## src/rtl/ddd_chain.sv

```systemverilog
// Serial programmer for a daisy chain of 3D3444-class delay chips: write, latch, read back, retry.
// Optional first-mismatch capture ports are enabled with `define DDD_CHAIN_FAIL_CAPTURE_EN.
module ddd_chain #(
    parameter int NCHIPS = 2,
    parameter int NCH    = 4,
    parameter int DBITS  = 4,
    localparam int FBITS = 4 + NCH*DBITS,
    localparam int NBITS = NCHIPS*FBITS,
    localparam int IBITS = $clog2(NBITS)
) (
    input  logic                         clock,
    input  logic                         global_reset,
    input  logic                         power_up,
    input  logic                         vme_ready,
    input  logic                         start,
    input  logic                         autostart_en,
    input  logic [4*NCHIPS-1:0]          oe,
    input  logic [NCHIPS*NCH*DBITS-1:0]  delay,
    input  logic [1:0]                   verify_dly,
    input  logic [1:0]                   max_retry,
    output logic                         serial_clock,
    output logic                         serial_out,
    output logic                         adr_latch,
    input  logic                         serial_in,
    output logic                         busy,
    output logic                         verify_ok,
    output logic [1:0]                   retry_cnt
`ifdef DDD_CHAIN_FAIL_CAPTURE_EN
    ,
    output logic [IBITS-1:0]             first_err_bit,
    output logic                         err_valid
`endif
);

    typedef enum logic [3:0] {
        S_WAIT_FPGA, S_WAIT_POWERUP, S_IDLE, S_INIT, S_WRITE,
        S_LATCH, S_VERIFY, S_CHECK, S_UNSTART
    } state_t;

    state_t             state, state_nx;
    logic               power_up_ff, vme_ready_ff, start_ff, autostart_ff;
    logic               half;
    logic [IBITS-1:0]   bit_cnt;
    logic [NBITS-1:0]   sr, frame;
    logic               serial_in_ff, cmp_ok;
    logic [3:0]         chk_pipe, exp_pipe;
    logic               shifting, done, strobe, mismatch;
    logic [1:0]         retry_nx;
    logic               vok_nx;

    // Chip NCHIPS-1 sits in the top of the shift register so it leaves first.
    always_comb begin
        frame = '0;
        for (int k = 0; k < NCHIPS; k++) begin
            frame[k*FBITS + NCH*DBITS +: 4] = oe[4*k +: 4];
            for (int c = 0; c < NCH; c++)
                frame[k*FBITS + (NCH-1-c)*DBITS +: DBITS] = delay[(k*NCH+c)*DBITS +: DBITS];
        end
    end

    assign shifting = (state == S_WRITE) || (state == S_VERIFY);
    assign done     = shifting && half && (bit_cnt == IBITS'(NBITS-1));
    assign strobe   = (state == S_VERIFY) && half;
    // Pipe stage 0 already lines up with serial_in_ff; verify_dly adds whole clocks on top.
    assign mismatch = chk_pipe[verify_dly] && (exp_pipe[verify_dly] != serial_in_ff);

    always_comb begin
        state_nx = state;
        retry_nx = retry_cnt;
        vok_nx   = verify_ok;
        case (state)
            S_WAIT_FPGA:    if (power_up_ff) state_nx = S_WAIT_POWERUP;
            S_WAIT_POWERUP: if (vme_ready_ff) begin
                                state_nx = autostart_ff ? S_INIT : S_IDLE;
                                retry_nx = 2'd0;
                            end
            S_IDLE:         if (start_ff) begin
                                state_nx = S_INIT;
                                retry_nx = 2'd0;
                            end
            S_INIT:         begin
                                state_nx = S_WRITE;
                                vok_nx   = 1'b0;
                            end
            S_WRITE:        if (done) state_nx = S_LATCH;
            S_LATCH:        state_nx = S_VERIFY;
            S_VERIFY:       if (done) state_nx = S_CHECK;
            // Decide only once every delayed compare strobe has drained.
            S_CHECK:        if (chk_pipe == 4'd0) begin
                                if (cmp_ok) begin
                                    vok_nx   = 1'b1;
                                    state_nx = S_UNSTART;
                                end else if (retry_cnt < max_retry) begin
                                    retry_nx = 2'(retry_cnt + 2'd1);
                                    state_nx = S_INIT;
                                end else begin
                                    state_nx = S_UNSTART;
                                end
                            end
            S_UNSTART:      if (!start_ff) state_nx = S_IDLE;
            default:        state_nx = S_WAIT_FPGA;
        endcase
    end

    always_ff @(posedge clock) begin
        if (global_reset) begin
            state        <= S_WAIT_FPGA;
            power_up_ff  <= 1'b0;
            vme_ready_ff <= 1'b0;
            start_ff     <= 1'b0;
            autostart_ff <= 1'b0;
            half         <= 1'b0;
            bit_cnt      <= '0;
            sr           <= '0;
            serial_clock <= 1'b0;
            serial_out   <= 1'b0;
            adr_latch    <= 1'b1;
            busy         <= 1'b0;
            verify_ok    <= 1'b0;
            retry_cnt    <= 2'd0;
            serial_in_ff <= 1'b0;
            chk_pipe     <= 4'd0;
            exp_pipe     <= 4'd0;
            cmp_ok       <= 1'b0;
        end else begin
            power_up_ff  <= power_up;
            vme_ready_ff <= vme_ready;
            start_ff     <= start;
            autostart_ff <= autostart_en;
            state        <= state_nx;
            retry_cnt    <= retry_nx;
            verify_ok    <= power_up_ff & vok_nx;
            half         <= shifting ? ~half : 1'b0;
            if (!shifting)
                bit_cnt <= '0;
            else if (half)
                bit_cnt <= done ? '0 : IBITS'(bit_cnt + 1'b1);
            if (state == S_INIT || state == S_LATCH)
                sr <= frame;
            else if (shifting && half)
                sr <= {sr[NBITS-2:0], 1'b0};
            serial_clock <= power_up_ff & half;
            serial_out   <= power_up_ff & shifting & sr[NBITS-1];
            adr_latch    <= ~(power_up_ff && state == S_LATCH);
            busy         <= power_up_ff && (state != S_IDLE);
            serial_in_ff <= serial_in;
            chk_pipe     <= {chk_pipe[2:0], strobe};
            exp_pipe     <= {exp_pipe[2:0], sr[NBITS-1]};
            if (state == S_INIT)
                cmp_ok <= 1'b1;
            else if (mismatch)
                cmp_ok <= 1'b0;
        end
    end

`ifdef DDD_CHAIN_FAIL_CAPTURE_EN
    logic [IBITS-1:0] idx_pipe [4];

    always_ff @(posedge clock) begin
        if (global_reset) begin
            for (int i = 0; i < 4; i++) idx_pipe[i] <= '0;
            first_err_bit <= '0;
            err_valid     <= 1'b0;
        end else begin
            idx_pipe[0] <= bit_cnt;
            for (int i = 1; i < 4; i++) idx_pipe[i] <= idx_pipe[i-1];
            if (state == S_INIT) begin
                first_err_bit <= '0;
                err_valid     <= 1'b0;
            end else if (mismatch && !err_valid) begin
                first_err_bit <= idx_pipe[verify_dly];
                err_valid     <= 1'b1;
            end
        end
    end
`endif

endmodule

```

## config.mk

```make
export PLATFORM = asap7
export DESIGN_NAME = ddd_chain
export DESIGN_NICKNAME = d
export VERILOG_FILES = /design/src/rtl/ddd_chain.sv
export SDC_FILE = /design/constraint.sdc
export NUM_CORES = 1
export LEC_CHECK = 0
export BUFFER_PORTS_ARGS = -buffer_cell BUFx2_ASAP7_75t_R
export CAP_MARGIN = 40
export CORE_MARGIN = 1.5
export CORE_UTILIZATION = 60
export CORNER = TC
export DETAILED_ROUTE_END_ITERATION = 6
export GPL_ROUTABILITY_DRIVEN = 0
export PLACE_DENSITY = 0.84
export REMOVE_ABC_BUFFERS = 1
export SETUP_SLACK_MARGIN = 10.0
export SLEW_MARGIN = 15
export SYNTH_ARGS = -nofsm -noshare
export SYNTH_HDL_FRONTEND = slang
export SYNTH_SLANG_ARGS = --single-unit
```

## constraint.sdc

```tcl
# times in ps, capacitances in fF
create_clock -name clock -period 468 [get_ports clock]
set_clock_uncertainty 15 [all_clocks]
set_input_delay 70.2 -clock clock [delete_from_list [all_inputs] [get_ports clock]]
set_output_delay 70.2 -clock clock [all_outputs]
set_load 1 [all_outputs]
```

==> results of run 1 <==
==> state kept, by name, indices dropped and copies added (netlist names), 2 cells and up <==
signal	flops
exp_pipe	4
retry_cnt	2
sr	40
chk_pipe	4
bit_cnt	6
state	4
==> synth_stat cells, types with 4 or more instances <==
cell type,number
NAND2x1,83
AND4x1,6
AND2x2,13
AND3x1,12
BUFx6f,4
OR3x1,11
BUFx3,4
AO21x1,11
OA211x2,45
DFFHQNx1,72
BUFx2,21
OA21x2,45
NOR2x1,20
INVx1,23
OAI21x1,4
==> kinds of logic (layout without fill, tap and decap cells) <==
logic type,count (synthesis),after routing,synth area share
AND/OR/NAND/NOR,154,154,0.268
AO/OA/AOI/OAI,114,114,0.244
flip-flops,72,72,0.407
buffers and inverters,53,103,0.0723
XOR/XNOR,3,3,0.00960
==> where the power goes <==
part	internal [W]	switching (W)	total, W
sequential	0.000234	0.0000267	0.000260
combinational	0.000127	0.0000940	0.000221
clock	0.0000581	0.0000621	0.000120
==> layer usage <==
layer	GRT usage	up-vias	part of all wire
M1	-	1442	-
M2	0.144	1741	0.39
M3	0.134	141	0.47
M4	0.0265	41	0.089
M5	0.0291	0	0.047
M6	0	0	0
M7	0	-	0
==> worst register-to-register path, stage delays in order, from the launching register on <==
cell and delay, ps:
DFFHQNx1 89, XNOR2x1 35, OR3x1 35, BUFx3 24, BUFx24 30, BUFx24 40, NAND2x1 24, OA21x2 23
OA211x2 25
==> cells in the final DEF (no fill, tap or decap), types with 3 or more instances in the layout <==
cell type,instances
BUFx2,68
AO21x1,11
AOI21x1,3
AND3x1,12
OAI21x1,4
INVx1,23
OA211x2,45
OR4x1,3
AND4x1,6
OA21x2,45
BUFx3,4
BUFx24,3
NAND2x1,83
AND2x2,13
NOR2x1,20
OR3x1,11
DFFHQNx1,72
==> final cells by class <==
type | count | area (sq um) | area share
repair buffers | 65 | 5.67 | 0.0976
clock inverters | 1 | 0.0729 | 0.00125
flip-flops and latches | 72 | 21.0 | 0.361
multi-input cells | 271 | 26.9 | 0.463
well taps | 66 | 1.92 | 0.0331
inverters | 23 | 1.01 | 0.0173
clock buffers | 14 | 1.56 | 0.0268
==> through the flow <==
stage,utilization,instance area (sq um),power [W]
6_report,0.706,58.1,0.000602
5_1_grt,0.706,58.1,0.000619
4_1_cts,0.706,58.1,0.000602
3_5_place_dp,0.687,56.5,0.000489
3_3_place_gp,0.676,55.6,0.000480
2_1_floorplan,-,48.9,0.000465
==> path summary, 6_finish.rpt <==
kind | startpoint | endpoint
max | state[2] | sr[14]
min | serial_in | serial_in_ff
max reg2reg | state[2] | sr[14]
min reg2reg | exp_pipe[2] | exp_pipe[3]
==> results.md, run 1 <==
- CP endpoint kind: register
- Die Y: 12.3 um
- Root buf cell: BUFx2
- Routed wl M3: 397 um
- Reg2Reg Setup Slack: 114 ps
- First-pass GRT wire length: 1400 um
- CTS tree: built
- Max Fanout on Critical Path: 41
- Largest net degree at the start of global routing: 42
- Length of routed M4 wiring: 74 um
- CTS Buffer Depth: 2
- Main area contributors after synthesis: DFFHQNx1 (41%), NAND2x1 (14%), OA211x2 (10%)
- Via density: 6.57
- Synth warn: 1
- Final period utilization: 0.756
- Post-synth top area cell: DFFHQNx1
- Critical path startpoint category: register
- Synthesized instance count: 396
- ANT cells: 0
- Max_cap viols: 0
- Post-synth top area share: 0.407
- #FFs+latches synth: 72
- Vias in the first global route: 3348
- Hold Crit Class: in -> reg
- CTS resizes: 0
- Starting Density: 0.627
- Lkg Pwr: 55.8 nW
- Clk slew on worst S/H paths: 36 ps
- Core footprint: 82.3 sq um
- # port buffers: 57
- Inst Count DP: 497
- Fmax: 2830 MHz
- Crit Path Category: reg -> reg
- Buf/Inv on CP: 3
- Post-Syn Area per Cell: 0.130 sq um
- WL M2: 324 um
- Number of placed I/O pins: 58
- Nets: 493
- Setup violations, final: 0
- GRT Resource Usage Total: 0.0683
- H-tree Lvls: 3
- Grt ovf: 0
- Routed WL per cell: 1.63 um
- DRC: 0
- PwrDens: 10400 nW/um^2
- Final worst slack: 114 ps
- Hold-fix buffers, CTS: 0
- Critical path's slowest cell: DFFHQNx1
- Unrepaired setup endpoints after global routing: no
- Synthesis-to-layout area growth: 12.6%
- Crit-path max cell delay: 89 ps
- Vias: 3365
- Worst-path cell chain: XNOR2x1 -> OR3x1 -> BUFx3 -> BUFx24 -> BUFx24 -> NAND2x1 -> OA21x2 -> OA211x2
- Slew @ Worst Pin: 112 ps
- Crit path max-delay family: buffers and inverters
- Total CTS buffers: 9
- Post-Route Setup TNS: 0 ps
- Status: complete, no violations
- Row count: 33
- Relative slew slack: 0.649
- Post-DP HPWL: 592 um
- Synth async-reset ratio: 0
- Peak supply drop: 3.68 mV
- Critical Path RT: 502 ps
- Register area share after synthesis: 0.407
- Fin cells: 512
- Fin. max-slew vios: 0
- Die ar.: 151 sq um
- CP Depth: 8
- Clk Latency, worst-skew pair: 64 ps
- Hold Slack: 5.35 ps
- Main flop type after synthesis: DFFHQNx1
- Hold Crit Depth: 2
- R2r worst-path depth: 8
- Final WL: 836 um
- Worst path arrival time: 388 ps
- Share of cells above drive strength 1: 0.422
- Clock Sink Count: 72
- Antenna viol nets, final: 0
- Cell Area, Synth: 51.6 sq um
- Die Width: 12.3 um
- Synth unique cells: 29
- Crit-path most repeated cell: BUFx24
- Min Tclk post-route: 354 ps
- Initial DRC count: 154
- Worst slack at placement: 126 ps
- Postcts setup bufs: 0
- Router iterations before antenna repair: 4
- Final hold viol count: 0
- Fillers: 403
No activity file was read; power rests on OpenSTA's default activity.
==> run 2, diff against run 1 <==
ABC_AREA = 1   (was default)
CORE_UTILIZATION = 58   (was 60)
PLACE_DENSITY = 0.82   (was 0.84)
clock period = 370 ps   (was 468 ps; I/O delays follow)
==> run 2 against run 1 <==
Net effect:
- design area up 11%
- area after synthesis up 8.2%
- die area up 9.0%
- first-iteration DRC count down 25%
- final cell count up 13%
- synthesized cell count up 5.1%
- worst hold slack better by 1.7 ps
- sequential share of layout area down 3.6 points
- sequential power up 8.8%
- wire length up 9.1%
==> results.md, run 2 <==
- Status: complete, no violations
- Reg with most FFs: sr
- Crit path max-delay family: flip-flops
- Routed WL per cell: 1.57 um (-3.7%)
- Clk Latency, worst-skew pair: 65 ps (about the same)
- Synth async-reset ratio: 0 (unchanged)
- Crit Path Category: reg -> reg
- Synth unique cells: 34 (+17%)
- CTS tree: built
- CTS Buffer Depth: 2 (unchanged)
- Fmax: 2960 MHz (+4.6%)
- Critical Path RT: 405 ps (-97 ps)
- Max Fanout on Critical Path: 51 (+24%)
- Hold Crit Depth: 3 (+1)
- Router iterations before antenna repair: 3 (-1)
- Unrepaired setup endpoints after global routing: no
- Count leader, synth: OAI21x1
- Length of routed M4 wiring: 75 um (+1.4%)
- CP Depth: 9 (+1)
- Setup violations, final: 0 (unchanged)
- Clock Sink Count: 72 (unchanged)
- Synthesis-to-layout area growth: 15.6%
- # port buffers: 57 (unchanged)
- Largest register FFs: 40 (unchanged)
- Total CTS buffers: 9 (unchanged)
- Starting Density: 0.605 (-0.0227)
- DRC: 0 (unchanged)
- ANT cells: 0 (unchanged)
- Final period utilization: 0.914 (+0.158)
- Clk slew on worst S/H paths: 34 ps (-3 ps)
- Post-Syn Area per Cell: 0.134 sq um (+3.0%)
- Psw: 0.000203 W (+11%)
- Final hold viol count: 0 (unchanged)
- WL M2: 361 um (+11%)
- Max_cap viols: 0 (unchanged)
- Final worst slack: 31.8 ps (-82.4 ps)
- Most frequent cells in the layout: BUFx2 (110), OAI21x1 (88), DFFHQNx1 (72), AOI21x1 (45), OR2x2 (38)
- Biggest regs: sr (40), bit_cnt (6)
- Sw frac: 0.326 (+0.0218)
- Vias in the first global route: 3735 (+12%)
- R2r worst-path depth: 9 (+1)
- Postcts setup bufs: 0 (unchanged)
- Root buf cell: BUFx2
- Crit-path max cell delay: 92 ps (+2 ps)
- Die Y: 12.8 um (+4.4%)
- Number of placed I/O pins: 58 (unchanged)
- Lkg Pwr: 60.4 nW (+8.3%)
- Core footprint: 92.4 sq um (+12%)
- Nets: 556 (+13%)
- Buf/Inv on CP: 3 (unchanged)
- Cell Area, Synth: 55.8 sq um (+8.2%)
- Post-DP HPWL: 659 um (+11%)
- Vias: 3693 (+9.7%)
- Via density: 6.37 (-3.1%)
- Post-synth top area cell: DFFHQNx1
- Initial DRC count: 115 (-25%)
- CP endpoint kind: register
- Most frequent cells after synthesis: OAI21x1 (88), DFFHQNx1 (72), AOI21x1 (45)
- Worst path arrival time: 373 ps (-15 ps)
- GRT Resource Usage Total: 0.0711 (+0.00284)
- Register area share after synthesis: 0.376 (-0.0308)
- Slew @ Worst Pin: 152 ps (+39.6 ps)
- Worst slack at placement: 36.1 ps (-89.8 ps)
- Antenna viol nets, final: 0 (unchanged)
- Main area contributors after synthesis: DFFHQNx1 (38%), OAI21x1 (18%), AOI21x1 (9.4%)
- Die Width: 12.8 um (+4.4%)
- Fin. max-slew vios: 0 (unchanged)
- Post-synth top area share: 0.376 (-0.0308)
- H-tree Lvls: 3 (unchanged)
- Synth warn: 1 (unchanged)
- Critical path startpoint category: register
- Final WL: 912 um (+9.1%)
- Row count: 35 (+6.1%)
- Grt ovf: 0 (unchanged)
- Commonest non-fill, non-tap cell in the layout: BUFx2
- PwrDens: 9640 nW/um^2 (-6.9%)
- First-pass GRT wire length: 1570 um (+12%)
- Post-Route Setup TNS: 0 ps (unchanged)
- Fillers: 459 (+14%)
- Power share of the combinational group: 0.299 (-0.069)
- #FFs+latches synth: 72 (unchanged)
- Relative slew slack: 0.525 (-0.124)
- Synthesized instance count: 416 (+5.1%)
- Clock power share: 0.247 (+0.047)
- Hold Crit Class: in -> reg
- Die ar.: 164 sq um (+9.0%)
- Min Tclk post-route: 338 ps (-15.6 ps)
- Peak supply drop: 3.23 mV (-12%)
- Worst-path cell chain: INVx4 -> NOR2x2 -> AND2x4 -> INVx2 -> AND2x2 -> BUFx6f -> NOR2x1 -> AO21x1 -> OAI21x1
- Sequential Power Share: 0.455 (+0.023)
- Critical path's slowest cell: DFFHQNx1
- Largest net degree at the start of global routing: 54 (+29%)
- Main flop type after synthesis: DFFHQNx1
- Pint: 0.000420 W (+0.13%)
- Share of cells above drive strength 1: 0.380 (-0.0411)
- Routed wl M3: 430 um (+8.3%)
-- run 2: cell families after synthesis --
kind of cell,count (synthesis),share of synthesized area
xor gates and xnor gates,2,0.00574
buffers and inverters,61,0.0812
and+or+nand+nor,130,0.226
DFF,72,0.376
AOI/OAI and AO/OA,151,0.311
-- run 2: final timing paths --
kind	start	endpoint	slack [ps]
hold / removal	vme_ready	vme_ready_ff	7
setup / recovery	state[3]	sr[39]	32
setup reg to reg	state[3]	sr[39]	32
hold reg to reg	exp_pipe[0]	exp_pipe[1]	32
-- run 2: tightest hold or removal path, delay by kind of cell --
kind          cells  cell delay (ps)
buf+inv           2               31
simple gates      1               18
-- run 2: through the flow --
step / total power [W] / util / area, sq um / hold slack, ps / cells
CTS: 0.000624 / 0.699 / 64.5 / 6.24 / 580
global placement: 0.000469 / 0.647 / 59.7 / 39.3 / 521
finish: 0.000622 / 0.699 / 64.5 / 7.02 / 580
detailed placement: 0.000472 / 0.647 / 59.7 / 39.1 / 521
global route: 0.000641 / 0.699 / 64.5 / 0.592 / 580
floorplan: 0.000447 / - / 52.9 / 35.2 / 390
-- run 2: area by class of cell --
| type | instances | area [sq um] | area share |
|---|---|---|---|
| well taps | 70 | 2.04 | 0.0316 |
| clock buffers | 16 | 1.69 | 0.0262 |
| inverters | 35 | 1.63 | 0.0253 |
| repair buffers | 104 | 7.87 | 0.122 |
| multi-input cells | 283 | 30.3 | 0.470 |
| flip-flops and latches | 72 | 21.0 | 0.325 |
-- run 2: repair_timing --
action                    in CTS  in global routing
hold endpoints to repair      43                  0
gates resized for setup        0                  0
hold buffers                  43                  0
-- run 2: power groups by stage --
stage	logic, W	registers (W)	clock network [W]
finish	0.000186	0.000283	0.000153
global route	0.000195	0.000285	0.000162
CTS	0.000186	0.000283	0.000155
detailed placement	0.000178	0.000294	0
global placement	0.000176	0.000293	0
floorplan	0.000155	0.000292	0
-- run 2: routing by layer --
layer,up-vias,global-route usage,part of all wire
M1,1552,-,-
M2,1964,0.152,0.40
M3,139,0.139,0.47
M4,38,0.0293,0.082
M5,0,0.0271,0.049
M6,0,0,0
M7,-,0,0
